[src/rtl/score_pkg.sv]
// Shared geometry, FSM state and BCD types for the score display.
package score_pkg;

  localparam int unsigned GLYPH_W     = 24;
  localparam int unsigned GLYPH_H     = 24;
  localparam int unsigned GLYPH_DEPTH = GLYPH_W * GLYPH_H;

  typedef enum logic [1:0] {StIdle, StConvert, StCommit} state_e;

  typedef logic [3:0] bcd_t;

  function automatic int unsigned pow10(input int unsigned n);
    int unsigned r;
    r = 1;
    for (int unsigned i = 0; i < n; i++) r = r * 10;
    return r;
  endfunction

endpackage

[src/rtl/bin2bcd_seq.sv]
// Iterative double-dabble: one shift/add-3 step per cycle, saturating to all nines.
module bin2bcd_seq
  import score_pkg::*;
#(
  parameter int unsigned NUM_DIGITS = 4,
  parameter int unsigned SCORE_W    = 14
) (
  input  logic                        clk,
  input  logic                        rst_n,
  input  logic                        start,
  input  logic [SCORE_W-1:0]          bin,
  output logic                        busy,
  output logic                        done,
  output bcd_t [NUM_DIGITS-1:0]       bcd
);

  localparam int unsigned BcdW   = 4 * NUM_DIGITS;
  localparam int unsigned MaxVal = pow10(NUM_DIGITS) - 1;
  localparam int unsigned CntW   = $clog2(SCORE_W + 1);

  logic [SCORE_W-1:0] sh_q, sat;
  logic [BcdW-1:0]    acc_q, adj;
  logic [CntW-1:0]    cnt_q;

  always_comb begin
    sat = bin;
    if (32'(bin) > MaxVal) sat = SCORE_W'(MaxVal);
  end

  always_comb begin
    adj = acc_q;
    for (int i = 0; i < int'(NUM_DIGITS); i++) begin
      if (acc_q[4*i +: 4] >= 4'd5) adj[4*i +: 4] = acc_q[4*i +: 4] + 4'd3;
    end
  end

  always_ff @(posedge clk or negedge rst_n) begin
    if (!rst_n) begin
      sh_q  <= '0;
      acc_q <= '0;
      cnt_q <= '0;
    end else if (start) begin
      sh_q  <= sat;
      acc_q <= '0;
      cnt_q <= CntW'(SCORE_W);
    end else if (busy) begin
      sh_q  <= sh_q << 1;
      acc_q <= {adj[BcdW-2:0], sh_q[SCORE_W-1]};
      cnt_q <= cnt_q - 1'b1;
    end
  end

  assign busy = (cnt_q != '0);
  // High during the final iteration, so the result is stable the next cycle.
  assign done = (cnt_q == CntW'(1));
  assign bcd  = acc_q;

endmodule

[src/rtl/score_display_ctrl.sv]
// Score-to-glyph raster controller: BCD conversion with atomic commit plus a 3-stage pixel path.
// Define SCORE_LEADING_ZERO_BLANK_EN to suppress leading zero slots.
module score_display_ctrl
  import score_pkg::*;
#(
  parameter int unsigned NUM_DIGITS = 4,
  parameter int unsigned SCORE_W    = 14,
  parameter int unsigned ORIGIN_X   = 16,
  parameter int unsigned ORIGIN_Y   = 8,
  parameter int unsigned GLYPH_W    = score_pkg::GLYPH_W,
  parameter int unsigned GLYPH_H    = score_pkg::GLYPH_H,
  parameter int unsigned DIGIT_GAP  = 4
) (
  input  logic               clk,
  input  logic               rst_n,
  input  logic [SCORE_W-1:0] score,
  input  logic               score_load,
  input  logic [9:0]         pixel_x,
  input  logic [9:0]         pixel_y,
  input  logic               rom_q,
  output logic [3:0]         rom_digit,
  output logic [9:0]         rom_addr,
  output logic               pixel_on,
  output logic               busy
);

  localparam int unsigned Pitch = GLYPH_W + DIGIT_GAP;
  localparam int unsigned BoxW  = NUM_DIGITS * Pitch - DIGIT_GAP;

  state_e                state_q;
  logic                  pend_valid_q;
  logic [SCORE_W-1:0]    pend_val_q, start_val;
  logic                  start, conv_busy, conv_done;
  bcd_t [NUM_DIGITS-1:0] disp_q, conv_bcd;

  bin2bcd_seq #(
    .NUM_DIGITS(NUM_DIGITS),
    .SCORE_W   (SCORE_W)
  ) u_bin2bcd (
    .clk  (clk),
    .rst_n(rst_n),
    .start(start),
    .bin  (start_val),
    .busy (conv_busy),
    .done (conv_done),
    .bcd  (conv_bcd)
  );

  // A load seen in COMMIT is newer than any pending value, so it wins.
  always_comb begin
    start     = 1'b0;
    start_val = score;
    case (state_q)
      StIdle:   start = score_load;
      StCommit: begin
        start = score_load | pend_valid_q;
        if (!score_load) start_val = pend_val_q;
      end
      default:  start = 1'b0;
    endcase
  end

  always_ff @(posedge clk or negedge rst_n) begin
    if (!rst_n) begin
      state_q      <= StIdle;
      pend_valid_q <= 1'b0;
      pend_val_q   <= '0;
      disp_q       <= '0;
    end else begin
      case (state_q)
        StIdle: if (score_load) state_q <= StConvert;
        StConvert: begin
          if (score_load) begin
            pend_valid_q <= 1'b1;
            pend_val_q   <= score;
          end
          if (conv_done || !conv_busy) state_q <= StCommit;
        end
        StCommit: begin
          disp_q       <= conv_bcd;
          pend_valid_q <= 1'b0;
          state_q      <= start ? StConvert : StIdle;
        end
        default: state_q <= StIdle;
      endcase
    end
  end

  assign busy = (state_q != StIdle);

  // Per-slot draw enable, slot 0 leftmost.
  logic [NUM_DIGITS-1:0] show;
`ifdef SCORE_LEADING_ZERO_BLANK_EN
  logic seen;
  always_comb begin
    show = '0;
    seen = 1'b0;
    for (int s = 0; s < int'(NUM_DIGITS); s++) begin
      seen    = seen | (disp_q[int'(NUM_DIGITS) - 1 - s] != '0);
      show[s] = seen | (s == int'(NUM_DIGITS) - 1);
    end
  end
`else
  assign show = '1;
`endif

  logic [10:0] dx, dy, col;
  logic        in_box, in_glyph, drawn;
  bcd_t        dig;
  logic [9:0]  addr;
  logic        in1_q, in2_q;

  // Slot decode by a constant compare chain; the last matching lower bound wins.
  always_comb begin
    dx     = {1'b0, pixel_x} - 11'(ORIGIN_X);
    dy     = {1'b0, pixel_y} - 11'(ORIGIN_Y);
    in_box = ({1'b0, pixel_x} >= 11'(ORIGIN_X)) && ({1'b0, pixel_x} < 11'(ORIGIN_X + BoxW)) &&
             ({1'b0, pixel_y} >= 11'(ORIGIN_Y)) && ({1'b0, pixel_y} < 11'(ORIGIN_Y + GLYPH_H));
    col    = dx;
    dig    = '0;
    drawn  = 1'b1;
    for (int s = 0; s < int'(NUM_DIGITS); s++) begin
      if (dx >= 11'(s * int'(Pitch))) begin
        col   = dx - 11'(s * int'(Pitch));
        dig   = disp_q[int'(NUM_DIGITS) - 1 - s];
        drawn = show[s];
      end
    end
    in_glyph = in_box && (col < 11'(GLYPH_W)) && drawn;
    addr     = in_glyph ? 10'(dy * 11'(GLYPH_W) + col) : '0;
  end

  always_ff @(posedge clk or negedge rst_n) begin
    if (!rst_n) begin
      rom_digit <= '0;
      rom_addr  <= '0;
      in1_q     <= 1'b0;
      in2_q     <= 1'b0;
      pixel_on  <= 1'b0;
    end else begin
      rom_digit <= in_glyph ? dig : '0;
      rom_addr  <= addr;
      in1_q     <= in_glyph;
      in2_q     <= in1_q;
      pixel_on  <= in2_q & rom_q;
    end
  end

endmodule

[config.mk]
export PLATFORM = asap7
export DESIGN_NAME = score_display_ctrl
export DESIGN_NICKNAME = d
export VERILOG_FILES = /design/src/rtl/score_pkg.sv /design/src/rtl/bin2bcd_seq.sv /design/src/rtl/score_display_ctrl.sv
export SDC_FILE = /design/constraint.sdc
export NUM_CORES = 1
export LEC_CHECK = 0
export BUFFER_PORTS_ARGS = -buffer_cell BUFx2_ASAP7_75t_R
export CAP_MARGIN = 40
export CELL_PAD_IN_SITES_DETAIL_PLACEMENT = 1
export CELL_PAD_IN_SITES_GLOBAL_PLACEMENT = 1
export CORE_UTILIZATION = 40
export CORNER = BC
export CTS_CLUSTER_DIAMETER = 25
export DETAILED_ROUTE_END_ITERATION = 7
export PLACE_DENSITY = 0.8
export RECOVER_POWER = 50
export SLEW_MARGIN = 20
export SYNTH_ARGS = -nofsm -noshare
export SYNTH_HDL_FRONTEND = slang
export SYNTH_SLANG_ARGS = --single-unit
[constraint.sdc]
# times in ps, capacitances in fF
create_clock -name clk -period 940 [get_ports clk]
set_clock_uncertainty 15 [all_clocks]
set_input_delay 141 -clock clk [delete_from_list [all_inputs] [get_ports clk]]
set_output_delay 141 -clock clk [all_outputs]
set_load 0.5 [all_outputs]
==> out/metrics.cfg, run 1 <==
[route]
wl_per_cell_um=1.85
dr.pass1.iters=4
drc=0
dr.first_iter.drc_count=105
wl_m2_um=530
num_vias=4873
m4WireLength_um=80
viasPerCell=6.64
postRouteAntennaNets=0
dr_wl_m3_um=701
routed_wl_mm=1.36

[floorplan]
initial_utilization_pct=41.1
rows=49
ios=54
core_area_um2=178
die_w_um=15.5
die_y_um=15.5
dieArea_um2=241

[timing]
period_share_pct=43.6
min_period_ps=410
drv_slew=0
grt_setup_unrepaired=false
tns_ps=0
slew_headroom_pct=53.4
hold_viol=0
max_freq_mhz=2440
setup_viol=0
whs_ps=13.8
worstMarginPinSlew_ps=149

[clock_tree]
postCtsSetupRepairBufs=0
cts_hold_buf=0
cts_tree=done
clk_pin_slew_ps=20
cts_buffers=9
post_cts_resized=0
insertion_delay_ps=49
clockRootBuffer=BUFx4
cts_sinks=84
clockBufferDepth=2
htreeDepth=3

[synthesis]
synthCells=508
synth_area_leaders=DFFASRHQNx1 44%, NAND2x1 5.9%, AO21x1 5.4%, OA21x2 4.7%, XNOR2x2 3.7%
synthAdderAreaFrac_pct=1.18
synth_comb_area_leader=compound AO/OA/AOI/OAI gates
synth-seq-cells=84
synth_area_um2=73.2
ys_warn_count=1
synth-simple-area-share_pct=18.5
synth-compound-area-share_pct=25.5
synth_ff_type=DFFASRHQNx1
ys_seq_area_share_pct=43.5
synth_cell_type_count=45
syn_area_per_cell_um2=0.144
synthXorXnorAreaFrac_pct=4.60
synth_top_cell_area_share_pct=43.5
synth-async-reset-ratio_pct=100
synth_top_area_cell=DFFASRHQNx1

[placement]
placed_cells=718
gp_congestion=0.537
io_buffers=53
hpwl_mm=1.05

[power_and_ir_drop]
p_leak_nw=39.5
ir_drop_mv=1.39
p_clk_share_pct=14.1
intPower_mw=0.351
seq_power_share_pct=42.5
p_sw_mw=0.221
p_per_area_nw_per_um2=6850
sw_frac_of_total_pct=38.7
p_comb_share_pct=43.4

[global_routing]
grt_max_degree=43
grt.overflow.total=0
grt_use_total_pct=7.13
grt_pass1_wl_mm=2.28
grt_pass1_vias=4810

[final_layout]
seq_area_um2=31.8
n_antenna_cell=0
area_growth_pct=14.1
finish.utilization_pct=46.9
fillers=1140
final-instance-count-excl-fill=734
multi_input_area_um2=36.4
drive_above_1_share_pct=29.9
nets=670

[critical_path]
worstSetupEndpointType=flip-flop
critPathArrivalTime_ps=430
critPathRequiredTime_ps=960
cp_max_fo=12
cp-start-kind=input port
worstSetupPathType=in -> reg

[status]
status=complete, no violations

[flow_run]
cap_violations=0

[min_path]
hp-class=reg -> reg

[final cells by class]
cell class | instances | share of cell area, %
tap | 98 | 3.42
multi-input combinational | 343 | 43.6
tie | 84 | 4.40
clock buffer | 9 | 1.10
timing repair buffer | 58 | 5.61
clock inverter | 7 | 0.995
inverter | 51 | 2.69
sequential | 84 | 38.1
[per-layer routing]
metal  part of all wire [%]  GRT usage (%)  vias to the layer above
M1                        -              -                     1888
M2                       39           15.8                     2766
M3                       52           14.7                      178
M4                      5.9           1.80                       41
M5                      3.5           2.56                        0
M6                        0              0                        0
M7                        0              0                        -
[path summary, 6_finish.rpt]
kind | from | endpoint | slack (ps) | cells after the start
max | pixel_x[6] | rom_addr[9]$_DFF_PN0_ | 530 | 14
min | in1_q$_DFF_PN0_ | in2_q$_DFF_PN0_ | 14 | 1
max reg2reg | state_q[0]$_DFFE_PN0P_ | u_bin2bcd.sh_q[0]$_DFFE_PN0P_ | 592 | 9
min reg2reg | in1_q$_DFF_PN0_ | in2_q$_DFF_PN0_ | 14 | 1
max in group asynchronous | rst_n | rom_addr[7]$_DFF_PN0_ | 676 | 3
min in group asynchronous | rst_n | pend_val_q[5]$_DFFE_PN0P_ | 80 | 1
[logic make-up (layout without fill, tap and decap cells)]
| logic type | count (synthesis) | after routing |
|---|---|---|
| buf+inv | 80 | 125 |
| other cells | 1 | 84 |
| compound gates | 166 | 166 |
| simple gates | 150 | 150 |
| xor+xnor | 21 | 21 |
| flops | 84 | 84 |
| fa+ha+maj | 6 | 6 |
[layout by cell type (no fill, tap or decap), drive strengths merged, types with 19 or more instances in the layout]
cell type	n
OA21	34
DFFASRHQN	84
INV	57
NOR2	28
OAI21	22
TIEHI	84
NAND2	51
AND3	19
BUF	67
AO21	46
AND2	24
[synth_stat cells, drive strengths merged, types with 13 or more instances]
master	number
DFFASRHQN	84
INV	51
NAND2	51
AO21	46
OA21	34
BUF	29
NOR2	28
AND2	24
OAI21	22
AND3	19
AOI21	18
XNOR2	17
OR3	13
[stage by stage]
| step | instance area (µm²) | worst slack (ps) | power (mW) |
|---|---|---|---|
| final | 83.5 | 530 | 0.572 |
| after global routing | 83.5 | 525 | 0.592 |
| after CTS | 83.8 | 533 | 0.574 |
| after detailed placement | 82.0 | 482 | 0.496 |
| after global placement | 81.0 | 487 | 0.488 |
| after floorplan | 76.8 | 501 | 0.468 |
[power by group through the flow]
stage / sequential, mW / combinational, mW / clock, mW
global placement: 0.246 / 0.242 / 0
global route: 0.247 / 0.260 / 0.0851
detailed placement: 0.247 / 0.249 / 0
floorplan: 0.231 / 0.237 / 0
finish: 0.243 / 0.248 / 0.0806
CTS: 0.244 / 0.249 / 0.0815
[flip-flops by register name, summed over array words and instances, names as in the netlist]
name,count
u_bin2bcd.bcd,16
in2_q,1
pixel_on,1
state_q,2
pend_val_q,14
pend_valid_q,1
u_bin2bcd.sh_q,14
in1_q,1
disp_q,16
rom_addr,10
rom_digit,4
u_bin2bcd.cnt_q,4
[worst max-delay path, cell delays in order]
cell and delay, ps:
BUFx2 25, INVx2 20, AO221x2 45, AND3x1 21, INVx1 5, OA211x2 33
NOR2x1 13, FAx1 19, MAJx2 24, AO21x1 17, NAND2x1 12, MAJx2 20
MAJx2 17, OA21x2 15
(Power assumes the default switching activity.)
==> inputs of run 2 (changes only) <==
--- a/config.mk
+++ b/config.mk
@@ -13,7 +13,7 @@
 export CORNER = BC
 export CTS_CLUSTER_DIAMETER = 25
 export DETAILED_ROUTE_END_ITERATION = 7
-export PLACE_DENSITY = 0.8
+export PLACE_DENSITY = 0.83
 export RECOVER_POWER = 50
 export SLEW_MARGIN = 20
 export SYNTH_ARGS = -nofsm -noshare
==> constraint.sdc (replaced) <==
# times in ps, capacitances in fF
create_clock -name clk -period 332 [get_ports clk]
set_clock_uncertainty 15 [all_clocks]
set_input_delay 49.8 -clock clk [delete_from_list [all_inputs] [get_ports clk]]
set_output_delay 49.8 -clock clk [all_outputs]
set_load 0.5 [all_outputs]
==> out/metrics.cfg, run 2 (synthesized netlist as in run 1, its figures left out) <==
[status]
status=complete, no violations

[critical_path]
cp_max_fo=16
rr_startpoint=state_q[1]$_DFFE_PN0P_
cp_cell_sequence=OR3x1 > BUFx3 > OA21x2 > OR4x1 > AO21x2 > NAND2x2 > OA21x2
worstSetupEndpointType=flip-flop
crit_path_start=state_q[1]$_DFFE_PN0P_
critPathRequiredTime_ps=352
rr_worst_depth=7
critPathArrivalTime_ps=314
cp_top_family=simple AND/OR/NAND/NOR gates
worstSetupPathType=reg -> reg
cpMostUsedCell=OA21x2
slowest_stage=DFFASRHQNx1
critPathBufInv=1
slowest_delay_ps=62
r2r_end=u_bin2bcd.sh_q[3]$_DFFE_PN0P_
cp-start-kind=flip-flop
rrSetupSlack_ps=38

[timing]
worstMarginPinSlew_ps=128
hold_viol=0
period_share_pct=88.6
drv_slew=0
setup_viol=0
grt_setup_unrepaired=false
whs_ps=5.92
slew_headroom_pct=59.9
fin_ws_ps=37.8
min_period_ps=294
max_freq_mhz=3400

[route]
viasPerCell=6.48
drc=0
num_vias=5012
postRouteAntennaNets=0
dr.pass1.iters=3
routed_wl_mm=1.38
dr.first_iter.drc_count=135
wl_per_cell_um=1.79

[placement]
placed_cells=740
placed_area_um2=83.4
dp_slack_ps=-1.81
hpwl_mm=1.05
io_buffers=53
gp_congestion=0.543

[final_layout]
drive_above_1_share_pct=34.1
n_antenna_cell=0
final-instance-count-excl-fill=773
layout_common_cells=84 x DFFASRHQNx1, 84 x TIEHIx1, 74 x BUFx2
nets=709
fin_area_um2=86.5
area_growth_pct=18.2
fillers=1184

[clock_tree]
post_cts_resized=0
htreeDepth=3
clockBufferDepth=2
insertion_delay_ps=49
cts_tree=done
cts_sinks=84
cts_buffers=9
clockRootBuffer=BUFx4
clk_pin_slew_ps=21

[global_routing]
grt.overflow.total=0
grt_pass1_wl_mm=2.39
grt_max_degree=39
grt_pass1_vias=5103
grt_use_total_pct=7.37

[power_and_ir_drop]
p_leak_nw=41.9
ir_drop_mv=4.47
p_per_area_nw_per_um2=19300

[floorplan]
rows=49
dieArea_um2=241
ios=54
die_y_um=15.5
die_w_um=15.5
core_area_um2=178
initial_utilization_pct=41.1

[min_path]
hp-class=in -> async

[flow_run]
cap_violations=0

[run 2: cell type report]
| type | instances | area [µm²] | area share [%] |
|---|---|---|---|
| timing repair buffer | 97 | 7.52 | 8.70 |
| multi-input combinational | 343 | 36.4 | 42.1 |
| sequential | 84 | 31.8 | 36.8 |
| clock buffer | 12 | 1.56 | 1.80 |
| clock inverter | 4 | 0.350 | 0.405 |
| inverter | 51 | 2.26 | 2.61 |
| tap | 98 | 2.86 | 3.30 |
| tie | 84 | 3.67 | 4.25 |
[run 2: power breakdown]
group          switching [mW]  total, mW  internal [mW]
Sequential              0.146      0.683          0.537
Clock                   0.137      0.264          0.127
Combinational           0.337      0.722          0.385
[run 2: stage by stage]
stage	total power, mW	TNS [ps]	utilization, %
6_report	1.67	0	48.6
5_1_grt	1.73	0	48.6
4_1_cts	1.68	0	48.7
3_5_place_dp	1.41	-1.81	46.9
3_3_place_gp	1.39	0	46.8
2_1_floorplan	1.33	-16.9	-
[run 2: routing by layer]
layer	wire (µm)	GRT usage (%)	share of wire, %	vias up
M4	77	1.85	5.6	33
M7	0	0	0	-
M2	515	15.6	37	2831
M5	38	2.13	2.8	0
M1	-	-	-	1966
M6	0	0	0	0
M3	749	16.1	54	182
[run 2: how the worst max path moves through the flow]
stage                                                to  slack (ps)  cells after the start
after floorplan                   rom_addr[9]$_DFF_PN0_         -15                     14
after global placement            rom_addr[9]$_DFF_PN0_           4                     14
after detailed placement          rom_addr[9]$_DFF_PN0_          -2                     14
after CTS                 u_bin2bcd.sh_q[3]$_DFFE_PN0P_          41                      7
after global routing      u_bin2bcd.sh_q[3]$_DFFE_PN0P_          31                      7
final                     u_bin2bcd.sh_q[3]$_DFFE_PN0P_          38                      7
[run 2: repair_timing]
action,4_1_cts,5_1_grt
setup buffers,0,0
hold buffers,17,0
endpoints found under the hold margin,17,0
==> inputs of run 3 (changes only) <==
--- a/config.mk
+++ b/config.mk
@@ -15,6 +15,7 @@
 export DETAILED_ROUTE_END_ITERATION = 7
 export PLACE_DENSITY = 0.83
 export RECOVER_POWER = 50
+export REMOVE_ABC_BUFFERS = 1
 export SLEW_MARGIN = 20
 export SYNTH_ARGS = -nofsm -noshare
 export SYNTH_HDL_FRONTEND = slang
==> out/metrics.cfg, run 3 (synthesized netlist as in run 1, its figures left out) <==
[status]
status=finished, violations left
violations=negative hold slack

[critical_path]
cp_max_fo=8
critPathBufInv=1
cp-start-kind=input port
worstSetupEndpointType=flip-flop
critPathArrivalTime_ps=312
slowest_delay_ps=28
cp_top_family=compound AO/OA/AOI/OAI gates
cpMostUsedCell=MAJx2
critPathRequiredTime_ps=351
slowest_stage=OA31x2
cp_cell_sequence=BUFx2 > OA31x2 > AO211x2 > NOR2x1 > OA21x2 > OA211x2 > NOR2x1 > FAx1 > MAJx2 > AO21x1 > NAND2x1 > MAJx2 > MAJx2 > OA21x2
worstSetupPathType=in -> reg

[min_path]
hp-class=in -> async

[placement]
io_buffers=53
hpwl_mm=1.09
dp_slack_ps=-9.02
gp_congestion=0.585
placed_area_um2=83.7

[final_layout]
layout_common_cells=84 x DFFASRHQNx1, 84 x TIEHIx1, 70 x BUFx2
fillers=1196
drive_above_1_share_pct=34.1
multi_input_area_um2=36.4
fin_area_um2=86.6
seq_area_um2=31.8
nets=710
finish.utilization_pct=48.7
area_growth_pct=18.4
n_antenna_cell=0

[floorplan]
rows=49
ios=54
die_y_um=15.5
initial_utilization_pct=41.1
dieArea_um2=241
core_area_um2=178
die_w_um=15.5

[timing]
fin_ws_ps=38.6
grt_setup_unrepaired=false
setup_viol=0
drv_slew=0
min_period_ps=293
worstMarginPinSlew_ps=181
period_share_pct=88.4
slew_headroom_pct=43.6
hold_viol=1
whs_ps=-0.503
max_freq_mhz=3410

[flow_run]
cap_violations=0

[clock_tree]
postCtsSetupRepairBufs=0
cts_sinks=84
cts_buffers=9
clockBufferDepth=2
clockRootBuffer=BUFx4
clk_pin_slew_ps=21
insertion_delay_ps=48
htreeDepth=3
cts_hold_buf=15
cts_tree=done
post_cts_resized=0

[global_routing]
grt.overflow.total=0
grt_use_total_pct=7.40
grt_max_degree=53
grt_pass1_vias=4950
grt_pass1_wl_mm=2.37

[power_and_ir_drop]
p_per_area_nw_per_um2=19400
ir_drop_mv=4.22
p_clk_share_pct=16.0
p_comb_share_pct=43.2
p_leak_nw=42.2
sw_frac_of_total_pct=36.8
seq_power_share_pct=40.8
p_sw_mw=0.617
total_power_mw=1.68
intPower_mw=1.06

[route]
postRouteAntennaNets=0
dr.pass1.iters=4
wl_per_cell_um=1.83
dr.first_iter.drc_count=93
num_vias=4986
routed_wl_mm=1.41
viasPerCell=6.45
drc=0

==> run 3: changes by cell type in the layout (fill, tap and decap cells not counted), sizes merged <==
| cell | previous run | this run |
|---|---|---|
| BUF | 109 | 111 |
| INV | 55 | 53 |
==> run 3: area by class of cell <==
type                       instances  share of cell area [%]
multi-input combinational        343                    42.0
timing repair buffer              98                    8.85
clock buffer                      13                    2.00
tie                               84                    4.24
inverter                          51                    2.61
tap                               98                    3.30
sequential                        84                    36.7
clock inverter                     2                   0.202
==> run 3: power by group through the flow <==
stage               Clock [mW]  Combinational, mW  Sequential [mW]
floorplan                    0              0.614            0.678
global placement             0              0.704            0.689
detailed placement           0              0.722            0.694
CTS                      0.272              0.729            0.684
global route             0.283              0.762            0.694
finish                   0.268              0.725            0.684
==> run 3: final timing paths <==
| kind | startpoint | to | slack [ps] | cells after the start |
|---|---|---|---|---|
| max in group asynchronous | rst_n | disp_q[9]$_DFFE_PN0P_ | 180 | 2 |
| min in group clk | score[5] | pend_val_q[5]$_DFFE_PN0P_ | 3 | 2 |
| hold reg to reg | in1_q$_DFF_PN0_ | in2_q$_DFF_PN0_ | 16 | 1 |
| setup reg to reg | state_q[1]$_DFFE_PN0P_ | u_bin2bcd.sh_q[0]$_DFFE_PN0P_ | 54 | 7 |
| setup / recovery | pixel_x[5] | rom_addr[9]$_DFF_PN0_ | 39 | 14 |
| hold / removal | rst_n | pixel_on$_DFF_PN0_ | -0.5 | 1 |
==> run 3: routing by layer <==
metal  share of wire (%)  GRT usage, %  wire, µm
M2                    39          16.1       548
M3                    54          16.1       761
M4                   5.5          1.79        78
M5                   1.6          1.80        23
M6                     0             0         0
M7                     0             0         0
==> run 3: through the flow <==
step / std cells / setup TNS (ps)
2_1_floorplan: 562 / -2.86
4_1_cts: 773 / 0
3_3_place_gp: 742 / -6.00
5_1_grt: 773 / 0
3_5_place_dp: 743 / -15.0
6_report: 773 / 0
